File: config.mk
export PLATFORM = asap7
export DESIGN_NAME = block_stack_tracker
export DESIGN_NICKNAME = d
export VERILOG_FILES = /design/src/rtl/block_stack_pkg.sv /design/src/rtl/block_overlap.sv /design/src/rtl/block_stack_tracker.sv
export SDC_FILE = /design/constraint.sdc
export NUM_CORES = 1
export LEC_CHECK = 0
export BUFFER_PORTS_ARGS = -buffer_cell BUFx3_ASAP7_75t_R
export CAP_MARGIN = 25
export CORE_MARGIN = 1.5
export CORE_UTILIZATION = 50
export CORNER = TC
export CTS_BUF_LIST = BUFx4_ASAP7_75t_R
export CTS_CLUSTER_DIAMETER = 20
export DETAILED_ROUTE_END_ITERATION = 7
export PLACE_DENSITY = 0.69
export SLEW_MARGIN = 20
export SYNTH_ARGS = -nofsm -noshare
export SYNTH_HDL_FRONTEND = slang
export SYNTH_SLANG_ARGS = --single-unit
export TNS_END_PERCENT = 10
File: constraint.sdc
# times in ps, capacitances in fF
create_clock -name clk -period 1360 [get_ports clk]
set_clock_uncertainty 10 [all_clocks]
set_input_delay 272 -clock clk [delete_from_list [all_inputs] [get_ports clk]]
set_output_delay 272 -clock clk [all_outputs]
set_load 2 [all_outputs]
File: src/rtl/block_stack_pkg.sv
// Shared types for the stacker layer tracker.
// Layer extents, FSM states and a width helper.
package block_stack_pkg;

  localparam int XW_DEF = 9;

  typedef struct packed {
    logic [XW_DEF-1:0] l_start;
    logic [XW_DEF-1:0] l_end;
  } layer_t;

  typedef enum logic [2:0] {
    S_IDLE,
    S_PLAY,
    S_CALC,
    S_OVER,
    S_WIN
  } state_t;

  function automatic logic [XW_DEF-1:0] layer_width(
    input layer_t l
  );
    return l.l_end - l.l_start + XW_DEF'(1);
  endfunction

endpackage

File: src/rtl/block_overlap.sv
// Overlap of the moving block with the top layer.
// Pure combinational max/min; no wrap since coordinates are unsigned.
module block_overlap
  import block_stack_pkg::*;
#(
  parameter type T = layer_t
) (
  input  T                          move_i,
  input  T                          top_i,
  output logic [$bits(T)/2-1:0]     lo_o,
  output logic [$bits(T)/2-1:0]     hi_o,
  output logic                      hit_o
);

  always_comb begin
    lo_o = (move_i.l_start > top_i.l_start) ?
           move_i.l_start : top_i.l_start;
    hi_o = (move_i.l_end < top_i.l_end) ?
           move_i.l_end : top_i.l_end;
    hit_o = (lo_o <= hi_o) &&
            (move_i.l_start <= move_i.l_end);
  end

endmodule

File: src/rtl/block_stack_tracker.sv
// Layer history and placement judge for the stacker game.
// Trims each placed block to its overlap with the top layer.
module block_stack_tracker
  import block_stack_pkg::*;
#(
  parameter int XW    = XW_DEF,
  parameter int DEPTH = 12,
  parameter int LW    = $clog2(DEPTH+1)
) (
  input  logic          clk,
  input  logic          resetn,
  input  logic          init_valid,
  input  logic [XW-1:0] init_start,
  input  logic [XW-1:0] init_end,
  input  logic          place_valid,
  output logic          place_ready,
  input  logic [XW-1:0] move_start,
  input  logic [XW-1:0] move_end,
  output logic          result_valid,
  output logic          result_hit,
  output logic [XW-1:0] top_start,
  output logic [XW-1:0] top_end,
  output logic [XW-1:0] top_width,
  output logic [LW-1:0] level,
  output logic          game_over,
  output logic          win,
  input  logic [LW-1:0] rd_level,
  output logic [XW-1:0] rd_start,
  output logic [XW-1:0] rd_end
);

  localparam int AW = (DEPTH > 1) ? $clog2(DEPTH) : 1;

  typedef struct packed {
    logic [XW-1:0] l_start;
    logic [XW-1:0] l_end;
  } lyr_t;

  state_t        state_q, state_d;
  lyr_t          top_q, top_d;
  lyr_t          mv_q, mv_d;
  lyr_t          rd_q;
  logic [XW-1:0] width_q, width_d;
  logic [LW-1:0] level_q, level_d;
  logic          go_q, go_d;
  logic          win_q, win_d;
  logic          rv_q, rv_d;
  logic          rh_q, rh_d;

  lyr_t          layers_q [DEPTH];
  logic          wr_en;
  logic [LW-1:0] wr_idx;
  lyr_t          wr_data;

  logic [XW-1:0] ov_lo, ov_hi;
  logic          ov_hit;
  logic          init_ok;
  logic [LW-1:0] level_inc;

  block_overlap #(
    .T (lyr_t)
  ) u_overlap (
    .move_i (mv_q),
    .top_i  (top_q),
    .lo_o   (ov_lo),
    .hi_o   (ov_hi),
    .hit_o  (ov_hit)
  );

  assign init_ok   = init_valid &&
                     (init_start <= init_end);
  assign level_inc = level_q + LW'(1);

  always_comb begin
    state_d = state_q;
    top_d   = top_q;
    mv_d    = mv_q;
    level_d = level_q;
    go_d    = go_q;
    win_d   = win_q;
    rv_d    = 1'b0;
    rh_d    = rh_q;
    wr_en   = 1'b0;
    wr_idx  = level_q;
    wr_data = '{l_start: ov_lo, l_end: ov_hi};

    unique case (state_q)
      S_IDLE, S_OVER, S_WIN: begin
        if (init_ok) begin
          top_d   = '{l_start: init_start,
                      l_end:   init_end};
          level_d = LW'(1);
          go_d    = 1'b0;
          win_d   = 1'b0;
          wr_en   = 1'b1;
          wr_idx  = '0;
          wr_data = top_d;
          state_d = S_PLAY;
        end
      end
      S_PLAY: begin
        if (place_valid) begin
          mv_d    = '{l_start: move_start,
                      l_end:   move_end};
          state_d = S_CALC;
        end
      end
      S_CALC: begin
        rv_d = 1'b1;
        rh_d = ov_hit;
        if (ov_hit) begin
          wr_en   = 1'b1;
          top_d   = wr_data;
          level_d = level_inc;
          if (level_inc == LW'(DEPTH)) begin
            win_d   = 1'b1;
            state_d = S_WIN;
          end else begin
            state_d = S_PLAY;
          end
        end else begin
          go_d    = 1'b1;
          state_d = S_OVER;
        end
      end
      default: state_d = S_IDLE;
    endcase

    width_d = top_d.l_end - top_d.l_start + XW'(1);
  end

  always_ff @(posedge clk) begin
    if (!resetn) begin
      state_q <= S_IDLE;
      top_q   <= '0;
      mv_q    <= '0;
      width_q <= '0;
      level_q <= '0;
      go_q    <= 1'b0;
      win_q   <= 1'b0;
      rv_q    <= 1'b0;
      rh_q    <= 1'b0;
      rd_q    <= '0;
    end else begin
      state_q <= state_d;
      top_q   <= top_d;
      mv_q    <= mv_d;
      width_q <= width_d;
      level_q <= level_d;
      go_q    <= go_d;
      win_q   <= win_d;
      rv_q    <= rv_d;
      rh_q    <= rh_d;
      // layers at or above level are stale, so mask them
      if (rd_level < level_q)
        rd_q <= layers_q[rd_level[AW-1:0]];
      else
        rd_q <= '0;
    end
  end

  always_ff @(posedge clk) begin
    if (resetn && wr_en)
      layers_q[wr_idx[AW-1:0]] <= wr_data;
  end

  assign place_ready  = (state_q == S_PLAY);
  assign result_valid = rv_q;
  assign result_hit   = rh_q;
  assign top_start    = top_q.l_start;
  assign top_end      = top_q.l_end;
  assign top_width    = width_q;
  assign level        = level_q;
  assign game_over    = go_q;
  assign win          = win_q;
  assign rd_start     = rd_q.l_start;
  assign rd_end       = rd_q.l_end;

endmodule

## Yosys cells after proc, flatten, opt, wreduce, memory -nomap -nowiden

Memories as Yosys holds them, arrays and structs flattened. A register that Yosys moved wholly into a read port is not among the register bits.
Index checks and enable logic that the tools add are counted.

- Bits in registers: 56
- Output and inout port bits: 54
- Bits of input ports: 44
- Bits in writable memories: 216
- Word-level logic and storage cells: 73
- Memories: 1

- Equality and inequality tests: 10
- Mux-type cells: 29
- Order comparisons: 6
- Reduce and logical (&&, ||, !) cells: 13
- Add/subtract/negate cells: 3

Memory list:

| name | depth | width | rd ports | clocked after Yosys merged registers in | write ports | RTL line | text |
|---|---|---|---|---|---|---|---|
| layers_q | 12 | 18 | 1 | 1 | 1 | block_stack_tracker.sv:50 | `lyr_t layers_q [DEPTH];` |

Operators by type and width:

| kind | number |
|---|---|
| 18-bit two-way mux | 4 |
| 18-bit case mux with 2 select lines | 1 |
| 9-bit <= comparator | 3 |
| 9-bit two-way mux | 2 |
| 4-bit two-way mux | 4 |
| 3-bit two-way mux | 4 |
| 2-bit inequality test, second input constant | 5 |
| 9-bit by 1-bit adder with 9-bit output, second input constant | 1 |
| 9-bit greater-than comparator | 1 |
| 9-bit less-than comparator | 1 |
| 1-bit two-way mux | 9 |
| 3-bit case mux with 3 select lines | 1 |
| 9-bit subtractor | 1 |
| 4-bit case mux with 2 select lines | 1 |
| 3-bit by 2-bit equality test with 1-bit output, second input constant | 2 |
| 1-bit case mux with 2 select lines | 3 |
| 2-bit AND reduction | 3 |
| 3-bit AND reduction | 2 |
| 4-bit by 1-bit adder with 4-bit output, second input constant | 1 |
| 4-bit equality test, second input constant | 1 |
| 4-bit less-than comparator | 1 |
| 4-bit AND reduction | 1 |
| 3-bit by 1-bit equality test with 1-bit output, second input constant | 1 |
| 3-bit equality test, second input constant | 1 |
| other kinds (5) | 7 |

## Logic depth before layout (Yosys ltp)

Gate-level depths: netlist (run 1).

- Depth after elaboration: 9
- Mapped depth: 25

## Cells and area by module

From an unflattened synthesis (run 1), not the netlist that was laid out.

- Cell total of the unflattened synthesis: 1793
- Area total of the unflattened synthesis: 224.576 sq um

Modules (own cells, without submodules):

| module | cells each | area each (sq um) | instances |
|---|---|---|---|
| block_stack_tracker | 1638 | 208.217 | 1 |
| block_overlap | 155 | 16.359 | 1 |

## Worst setup path after synthesis (run 1)

OpenSTA, ideal clock, no wires.

- Kind: input to register
- From: input init_end[0]
- To: register width_q[8], in the netlist top_width[8]
- Path buffers: 1
- Data arrival time: 783.7 ps
- Setup slack: 545.6 ps
- Cell stages on the path: 18
- Data required time: 1329.2 ps
- Cells stage by stage: INVx1 NAND2x1 MAJx2 MAJx2 MAJx2 AO221x1 OA211x2 OA21x2 BUFx2 AND2x2 AO21x1 AO221x2 INVx1 FAx1 AO21x1 OA22x2 AO21x1 AOI21x1

- Word-level cells in the longest chain between the ends: 6

RTL lines:

| item | RTL line | text |
|---|---|---|
| start: declaration | block_stack_tracker.sv:14 | `input logic [XW-1:0] init_end,` |
| 9-bit <= comparator | block_stack_tracker.sv:71 | `(init_start <= init_end);` |
| 1-bit logical AND | block_stack_tracker.sv:70 | `assign init_ok = init_valid &&` |
| 18-bit two-way mux * | block_stack_tracker.sv:89 | `if (init_ok) begin` |
| 18-bit case mux with 2 select lines * | block_stack_tracker.sv:87 | `unique case (state_q)` |
| 9-bit subtractor * | block_stack_tracker.sv:129 | `width_d = top_d.l_end - top_d.l_start + XW'(1);` |
| 9-bit by 1-bit adder with 9-bit output * | block_stack_tracker.sv:129 |  |
| end signal: assignment | block_stack_tracker.sv:148 | `width_q <= width_d;` |
| end: declaration | block_stack_tracker.sv:43 | `logic [XW-1:0] width_q, width_d;` |

Every way passes the cells marked *; elsewhere a longest branch is shown, timed or not.
A chain may end at the register's enable or synchronous reset.

## Final worst setup path (run 1)

- From: register top_q, in the netlist top_start[8]
- To: register width_q[7], in the netlist top_width[7]

- Word-level cells in the longest chain between the ends: 8

RTL lines:

| item | RTL line | text |
|---|---|---|
| start: declaration | block_stack_tracker.sv:40 | `lyr_t top_q, top_d;` |
| start signal: assignment | block_stack_tracker.sv:146 | `top_q <= top_d;` |
| 9-bit greater-than comparator | block_overlap.sv:16 | `lo_o = (move_i.l_start > top_i.l_start) ?` |
| 9-bit two-way mux * | block_overlap.sv:16 |  |
| 9-bit <= comparator | block_overlap.sv:20 | `hit_o = (lo_o <= hi_o) &&` |
| 1-bit logical AND | block_overlap.sv:20 |  |
| 18-bit two-way mux * | block_stack_tracker.sv:111 | `if (ov_hit) begin` |
| 18-bit case mux with 2 select lines * | block_stack_tracker.sv:87 |  |
| 9-bit subtractor * | block_stack_tracker.sv:129 |  |
| 9-bit by 1-bit adder with 9-bit output * | block_stack_tracker.sv:129 |  |

Marks and branches as above.

==> results of run 1 <==
-- stage by stage --
stage / worst slack [ps] / total power [µW] / util / std cells / hold slack (ps)
global placement: 462.4 / 1043 / 0.5125 / 1914 / 49.56
CTS: 529.6 / 1228 / 0.5301 / 1995 / 49.69
global route: 500.0 / 1274 / 0.5314 / 1999 / 51.28
detailed placement: 458.3 / 1047 / 0.5125 / 1914 / 49.62
finish: 514.9 / 1234 / 0.5314 / 1999 / 48.49
floorplan: 545.6 / 997.1 / - / 1789 / 41.93
-- final cells by class --
cell class,instances,area share
multi-input combinational,1226,0.5251
timing repair buffer,116,0.04360
clock inverter,10,0.002572
sequential,290,0.3552
inverter,130,0.02400
tap,156,0.01911
clock buffer,71,0.03043
-- state kept, by name, indices dropped and copies added, names as in the netlist --
| signal | count |
|---|---|
| mv_q | 18 |
| top_start | 9 |
| game_over | 1 |
| rd_end | 9 |
| level | 4 |
| result_hit | 1 |
| layers_q | 216 |
| top_width | 9 |
| win | 1 |
| rd_start | 9 |
| state_q | 3 |
| result_valid | 1 |
| top_end | 9 |
-- cells in the final DEF, fill, tap and decap left out, types with 3 or more instances in the layout --
| master | netlist | layout |
|---|---|---|
| NAND2x1 | 293 | 293 |
| AO211x2 | 12 | 12 |
| OR3x1 | 40 | 40 |
| AO21x1 | 173 | 173 |
| AO32x1 | 7 | 7 |
| AND2x2 | 111 | 111 |
| DFFHQNx1 | 290 | 290 |
| NAND3x1 | 8 | 8 |
| AO22x1 | 7 | 7 |
| INVx1 | 129 | 128 |
| OA21x2 | 234 | 234 |
| OR4x1 | 4 | 4 |
| AO222x2 | 3 | 3 |
| XNOR2x2 | 9 | 9 |
| AOI21x1 | 25 | 25 |
| OA22x2 | 4 | 4 |
| XNOR2x1 | 4 | 4 |
| BUFx4 | 0 | 71 |
| AND4x1 | 7 | 7 |
| AO221x2 | 7 | 7 |
| AOI221x1 | 3 | 3 |
| AOI211x1 | 4 | 4 |
| INVx2 | 1 | 11 |
| AND3x1 | 27 | 27 |
| MAJx2 | 9 | 9 |
| OR2x2 | 33 | 33 |
| BUFx6f | 7 | 4 |
| AO221x1 | 19 | 19 |
| BUFx3 | 4 | 112 |
| AOI22x1 | 5 | 5 |
| OA211x2 | 107 | 107 |
| OAI21x1 | 34 | 34 |
| AO21x2 | 3 | 3 |
| NOR2x1 | 12 | 12 |
| XOR2x2 | 3 | 3 |
-- worst reg2reg max path, stage by stage (launching register included) --
cell and delay [ps]:
DFFHQNx1 79, XNOR2x1 34, OA211x2 41, OA211x2 48, AO221x2 62, NAND2x2 39
AO221x1 40, AND4x1 38, AND5x2 45, AOI211x1 12, BUFx3 58, AO211x2 48
NAND2x1 17, AND3x1 31, INVx1 20, AO21x1 29, INVx1 19, FAx1 33
OR2x2 31, AO21x1 24, AO221x1 35, AND3x1 20, AO21x2 24
-- where the power goes --
group | switching (µW) | leakage [µW] | internal (µW)
Clock | 91.5 | 0.00904 | 94.0
Combinational | 405 | 0.128 | 297
Sequential | 34.0 | 0.0657 | 312
-- routing by layer --
| metal | GRT usage | up-vias | routed length (µm) |
|---|---|---|---|
| M1 | - | 6168 | - |
| M2 | 0.2364 | 8962 | 2015 |
| M3 | 0.2151 | 897 | 2545 |
| M4 | 0.02906 | 145 | 486 |
| M5 | 0.02274 | 0 | 159 |
| M6 | 0 | 0 | 0 |
| M7 | 0 | - | 0 |
-- cell families after synthesis --
logic type      count (synthesis)  synth area share
compound gates                656            0.3173
xor+xnor                       16           0.01158
fa+ha+maj                      11          0.007011
buf+inv                       273           0.07544
flops                         290            0.3730
simple gates                  543            0.2157
-- final timing paths --
path / start / end / slack [ps] / depth (start not counted)
worst max-delay path: top_start[8]$_SDFF_PN0_ / top_width[7]$_SDFF_PN0_ / 515 / 22
worst min-delay path: win$_SDFFE_PN0P_ / win$_SDFFE_PN0P_ / 48 / 1
worst max register to register: top_start[8]$_SDFF_PN0_ / top_width[7]$_SDFF_PN0_ / 515 / 22
worst min register to register: win$_SDFFE_PN0P_ / win$_SDFFE_PN0P_ / 48 / 1
==> out/qor.yml, run 1 <==
status: "complete, no violations"
cts_tree: "done"
crit_path_end_kind: "register"
cts.htree.levels: 2
max-slew-margin-rel: 0.3283
cp_top_family: "compound AO/OA/AOI/OAI gates"
synth_most_common_cell: "NAND2x1"
clock-root-buffer: "BUFx4"
grt_max_degree: 65
hp-class: "reg2reg"
finalCritPeriodShare: 0.6214
cts_buffer_depth: 3
arrival_ps: 930
antenna_cells: 0
crit_buf_inv: 3
vdd_ir_drop_max_v: 0.002760
grt_pass1_wl_um: 7878
worstPathCellList: "XNOR2x1, OA211x2, OA211x2, AO221x2, NAND2x2, AO221x1, AND4x1, AND5x2, AOI211x1, BUFx3, AO211x2, NAND2x1, AND3x1, INVx1, AO21x1, INVx1, FAx1, OR2x2, AO21x1, AO221x1, AND3x1, AO21x2"
ys_async_sr_fraction: 0
ys_ff_latch: 290
drc: 0
clk_pin_slew_ps: 18
slew_violations: 0
grt_pass1_vias: 14564
drtIter0Drc: 385
die_area_um2: 590.1
clock_sinks: 290
cts_buffers: 50
criticalPathCategory: "reg2reg"
core_um2: 448.1
drive_gt1_frac: 0.4048
pin_count: 98
power_density_mw_per_mm2: 5183
syn_area_per_cell_um2: 0.1267
io_buffer_count: 97
rows: 78
multi_input_area_um2: 125.0
critPathSlowestCell: "DFFHQNx1"
ant_nets: 0
max_freq_ghz: 1.183
netlist_top_cells_count: "NAND2x1 (293), DFFHQNx1 (290), OA21x2 (234), AO21x1 (173), INVx1 (129)"
regArea_um2: 84.56
yosys.area.top_type_share: 0.3730
syn_area_um2: 226.7
start_util: 0.5059
dieWidth_um: 24.29
postPlaceCellArea_um2: 229.7
worstMarginPinSlew_ps: 214.9
wl_per_cell_um: 2.604
critPathMaxFanout: 37
vias: 16172
syn_to_final_growth_pct: 5.029
synthTopCellsByArea: "DFFHQNx1 (37%), NAND2x1 (11%), OA21x2 (11%), AO21x1 (6.7%), OA211x2 (5.5%)"
rsz0062_at_grt: "no"
dpl.hpwl_um: 3402
grt_overflow_total: 0
yosys_warnings: 1
maxCapViolations: 0
drt_wl_total_um: 5206
max_stage_delay_ps: 79
postLayoutCellArea_um2: 238.1
hold_viol: 0
power_leakage_uw: 0.2026
place.gp.congestion: 0.5752
finalSetupViolCount: 0
post-route-min-period_ps: 845.1
cts_hold_buf: 0
yosysSeqAreaShare: 0.3730
die_y_um: 24.29
syn-num-nets: 1835
setup_tns_ps: 0
num-fill-cells: 2375
layout.nets: 1860
synthFlopType: "DFFHQNx1"
cp-start-kind: "register"
post-cts-setup-buffers: 0
cts_resized: 0
critPathRequiredTime_ps: 1445
synth_area_leader_cell: "DFFHQNx1"
synthCells: 1789
vias_per_cell: 8.090
clock_latency_ps: 104
yosysUniqueCellTypes: 52
firstDrtPassIters: 4
track_usage: 0.1036
No activity file was read; power rests on OpenSTA's default activity.
==> run 2: changes to the inputs <==
==> constraint.sdc (replaced) <==
# times in ps, capacitances in fF
create_clock -name clk -period 869 [get_ports clk]
set_clock_uncertainty 10 [all_clocks]
set_input_delay 173.8 -clock clk [delete_from_list [all_inputs] [get_ports clk]]
set_output_delay 173.8 -clock clk [all_outputs]
set_load 2 [all_outputs]
==> run 2 against run 1 <==
Net effect: maximum frequency increased by 3.1%; non-clock buffer count rose by 1; worst setup slack lost 470 ps; flip-flop and latch count did not move; critical endpoint is now top_width[8]$_SDFF_PN0_.
==> out/qor.yml, run 2 (synthesis gave the netlist of run 1 again) <==
clock-root-buffer: "BUFx4"
rows: 78
drt_wl_total_um: 5141
combPwrFrac: 0.568
power.internal_uw: 1111
setup_tns_ps: 0
largest_register_ffs: 216
vias: 16231
hp-class: "reg2reg"
gr-usage-m4: 0.02984
cts_tree: "done"
antenna_cells: 0
wl_per_cell_um: 2.568
hold_ws_ps: 46.86
die_area_um2: 590.1
dpl.hpwl_um: 3438
arrival_ps: 893
regToRegStartpoint: "top_start[8]$_SDFF_PN0_"
critPathMaxFanout: 19
grt_max_degree: 75
max-slew-margin-rel: 0.2950
grt_pass1_wl_um: 7795
p_switching_uw: 832.7
num-fill-cells: 2352
finalSetupViolCount: 0
clockPowerShare: 0.154
slew_violations: 0
cp_top_family: "compound AO/OA/AOI/OAI gates"
maxCapViolations: 0
ant_nets: 0
cp-startpoint: "top_start[8]$_SDFF_PN0_"
rsz0062_at_grt: "no"
cp-start-kind: "register"
r2r-end: "top_width[8]$_SDFF_PN0_"
cts.htree.levels: 2
grtUsagem3: 0.2060
cts_resized: 0
core_um2: 448.1
track_usage: 0.1022
crit_buf_inv: 1
place.gp.congestion: 0.5858
power_density_mw_per_mm2: 8144
p_total_uw: 1944
cts_buffer_depth: 3
pin_count: 98
fin_ws_ps: 49.22
worstHoldPathCells: 1
use_m2: 0.2409
drc: 0
firstDrtPassIters: 5
critPathSlowestCell: "FAx1"
grt_busiest_layer: "M2"
swShare: 0.4283
post-route-min-period_ps: 819.8
layout_common_cells: "NAND2x1 (293), DFFHQNx1 (290), OA21x2 (234), AO21x1 (173), INVx1 (128)"
worstPathCellList: "XNOR2x1, OA211x2, OA211x2, AO221x2, NAND2x2, AO221x1, AND4x1, AND5x2, AO211x2, OA21x2, AO221x2, INVx1, FAx1, AO21x1, OA22x2, AO21x1, AOI21x1"
io_buffer_count: 97
rr_worst_depth: 17
seqPwrFrac: 0.278
layout.nets: 1862
r2r_slack_ps: 49
vias_per_cell: 8.107
finalCritPeriodShare: 0.9434
clk_pin_slew_ps: 19
clock_latency_ps: 104
status: "complete, no violations"
critPathCapture: "top_width[8]$_SDFF_PN0_"
post-cts-setup-buffers: 0
cts_buffers: 51
place_ws_ps: 64.59
drtIter0Drc: 396
grt_pass1_vias: 14177
clock_sinks: 290
dieWidth_um: 24.29
grt_overflow_total: 0
criticalPathCategory: "reg2reg"
die_y_um: 24.29
postPlaceCellArea_um2: 230.3
drive_gt1_frac: 0.4057
vdd_ir_drop_max_v: 0.005688
start_util: 0.5059
syn_to_final_growth_pct: 5.300
max_stage_delay_ps: 88
cts_hold_buf: 0
power_leakage_uw: 0.2040
crit_path_end_kind: "register"
critPathRequiredTime_ps: 942
postLayoutCellArea_um2: 238.7
final_common_cell: "NAND2x1"
worstMarginPinSlew_ps: 225.6
max_freq_ghz: 1.220
cp.depth: 17
hold_viol: 0
run 2: power groups by stage:
stage	combinational [µW]	clock [µW]	sequential [µW]
6_report	1100	299	540
5_1_grt	1150	317	544
2_1_floorplan	1020	0	542
3_3_place_gp	1080	0	553
3_5_place_dp	1090	0	553
4_1_cts	1090	301	540
run 2: how the worst min path moves through the flow:
stage                              to              startpoint
5_1_grt              win$_SDFFE_PN0P_        win$_SDFFE_PN0P_
6_report             win$_SDFFE_PN0P_        win$_SDFFE_PN0P_
3_3_place_gp         win$_SDFFE_PN0P_        win$_SDFFE_PN0P_
4_1_cts        game_over$_SDFFE_PN0P_  game_over$_SDFFE_PN0P_
2_1_floorplan  game_over$_SDFFE_PN0P_  game_over$_SDFFE_PN0P_
3_5_place_dp   game_over$_SDFFE_PN0P_  game_over$_SDFFE_PN0P_
run 2: area by class of cell:
| type | instances | area, µm² | area share |
|---|---|---|---|
| timing repair buffer | 117 | 10.70 | 0.04483 |
| clock inverter | 9 | 0.5978 | 0.002504 |
| sequential | 290 | 84.56 | 0.3543 |
| tap | 156 | 4.549 | 0.01906 |
| clock buffer | 74 | 7.552 | 0.03164 |
| inverter | 130 | 5.715 | 0.02394 |
| multi-input combinational | 1226 | 125.0 | 0.5238 |
run 2: through the flow:
step | utilization | cells
2_1_floorplan | - | 1789
3_3_place_gp | 0.5139 | 1917
6_report | 0.5327 | 2002
5_1_grt | 0.5327 | 2002
3_5_place_dp | 0.5139 | 1917
4_1_cts | 0.5321 | 2000
run 2: worst reg2reg max path, delay by kind of cell (launching register included):
kind	cells	stage delay, ps
simple gates	3	119
flops	1	76
fa+ha+maj	1	88
buf+inv	1	18
compound gates	11	457
xor+xnor	1	32
run 2: metal layers:
metal / vias up / wire length, µm
M7: - / 0
M6: 0 / 0
M5: 0 / 141
M4: 132 / 514
M3: 940 / 2482
M2: 8984 / 2003
M1: 6175 / -
==> run 3: changes to the inputs <==
--- a/config.mk
+++ b/config.mk
@@ -8,12 +8,11 @@
 export BUFFER_PORTS_ARGS = -buffer_cell BUFx3_ASAP7_75t_R
 export CAP_MARGIN = 25
 export CORE_MARGIN = 1.5
-export CORE_UTILIZATION = 50
+export CORE_UTILIZATION = 35
 export CORNER = TC
 export CTS_BUF_LIST = BUFx4_ASAP7_75t_R
 export CTS_CLUSTER_DIAMETER = 20
 export DETAILED_ROUTE_END_ITERATION = 7
-export PLACE_DENSITY = 0.69
 export SLEW_MARGIN = 20
 export SYNTH_ARGS = -nofsm -noshare
 export SYNTH_HDL_FRONTEND = slang
==> run 3 against run 2 <==
Net effect: count of clock-buffer cells in the layout fell by 3; die area rose by 37%; utilization fell by 16 points; non-clock buffer count rose by 1; combinational power barely moved; clock power fell by 3%; critical endpoint unchanged; routed wire length rose by 7.5%; maximum frequency barely moved; sequential power barely moved; final area rose by 0.83%.
==> out/qor.yml, run 3 (synthesis gave the netlist of run 1 again) <==
cts_hold_buf: 0
core_um2: 638.6
syn_to_final_growth_pct: 6.175
largest_register_ffs: 216
drive_gt1_frac: 0.4038
io_buffer_count: 97
cp-start-kind: "register"
arrival_ps: 896
clock_latency_ps: 106
rsz0062_at_grt: "no"
max-slew-margin-rel: 0.3540
layout_common_cells: "NAND2x1 (293), DFFHQNx1 (290), OA21x2 (234), AO21x1 (173), INVx1 (128)"
fin_ws_ps: 48.73
power_density_mw_per_mm2: 8068
vias: 16196
grt_max_degree: 71
dieWidth_um: 28.45
pin_count: 98
cts_buffers: 50
cts_buffer_depth: 3
clock-root-buffer: "BUFx4"
postLayoutCoreUtil: 0.3769
antenna_cells: 0
hold_viol: 0
drtIter0Drc: 351
start_util: 0.3550
firstDrtPassIters: 4
dpl.hpwl_um: 3599
gr-usage-m4: 0.02186
clock_sinks: 290
wl_per_cell_um: 2.665
place_ws_ps: 61.23
drt_wl_total_um: 5525
maxCapViolations: 0
p_total_uw: 1942
crit_path_end_kind: "register"
setup_tns_ps: 0
criticalPathCategory: "reg2reg"
grt_busiest_layer: "M2"
slew_violations: 0
critPathRequiredTime_ps: 945
use_m2: 0.1892
grt_pass1_vias: 14346
finalCritPeriodShare: 0.9439
vdd_ir_drop_max_v: 0.004311
post-route-min-period_ps: 820.3
finalSetupViolCount: 0
cts_resized: 0
post-cts-setup-buffers: 0
place.gp.congestion: 0.5769
r2r_slack_ps: 49
grtUsagem3: 0.1605
worstMarginPinSlew_ps: 206.7
final_common_cell: "NAND2x1"
drc: 0
track_usage: 0.08030
cts.htree.levels: 2
layout.nets: 1862
vias_per_cell: 7.813
grt_overflow_total: 0
hp-class: "reg2reg"
ant_nets: 0
rows: 93
power_leakage_uw: 0.2034
clk_pin_slew_ps: 18
grt_pass1_wl_um: 8184
cts_tree: "done"
max_freq_ghz: 1.219
status: "complete, no violations"
die_y_um: 28.45
critPathMaxFanout: 19
die_area_um2: 809.3
run 3: changes by cell type in the layout (fill, tap and decap cells not counted), sizes merged:
cell	previous run	this run
INV	139	134
BUF	191	189
CKINVDC	0	1
run 3: metal layers:
layer,wire (µm),share of wire,up-vias
M6,0,0,0
M2,2224,0.40,8908
M7,0,0,-
M5,180,0.033,0
M1,-,-,6171
M4,514,0.093,159
M3,2606,0.47,958
run 3: worst paths after layout:
path	startpoint	to	cells past startpoint
worst max-delay path	top_start[8]$_SDFF_PN0_	top_width[8]$_SDFF_PN0_	17
worst min-delay path	win$_SDFFE_PN0P_	win$_SDFFE_PN0P_	1
worst max register to register	top_start[8]$_SDFF_PN0_	top_width[8]$_SDFF_PN0_	17
worst min register to register	win$_SDFFE_PN0P_	win$_SDFFE_PN0P_	1
run 3: final cells by class:
class | instances | area (µm²)
sequential | 290 | 84.56
fill | 3112 | 398.0
multi-input combinational | 1226 | 125.0
tap | 233 | 6.794
inverter | 130 | 5.715
clock inverter | 5 | 0.6124
clock buffer | 71 | 7.246
timing repair buffer | 118 | 10.73
run 3: where the power goes:
part           internal (µW)  total (µW)  switching [µW]
logic                    471        1110             641
clock network            147         289             143
registers                488         541            52.2
run 3: stage by stage:
| stage | instances | area [µm²] | hold slack (ps) |
|---|---|---|---|
| 2_1_floorplan | 1789 | 226.7 | 41.93 |
| 3_3_place_gp | 1995 | 232.5 | 48.26 |
| 3_5_place_dp | 1995 | 232.5 | 48.33 |
| 4_1_cts | 2071 | 240.4 | 48.40 |
| 5_1_grt | 2073 | 240.7 | 49.37 |
| 6_report | 2073 | 240.7 | 46.87 |
run 3: critical path, cell delays in order, from the launching register on:
cell	delay, ps
DFFHQNx1	75
XNOR2x1	31
OA211x2	41
OA211x2	48
AO221x2	62
NAND2x2	36
AO221x1	40
AND4x1	38
AND5x2	45
AO211x2	39
OA21x2	57
AO221x2	56
INVx1	17
FAx1	89
AO21x1	41
OA22x2	31
AO21x1	24
AOI21x1	12
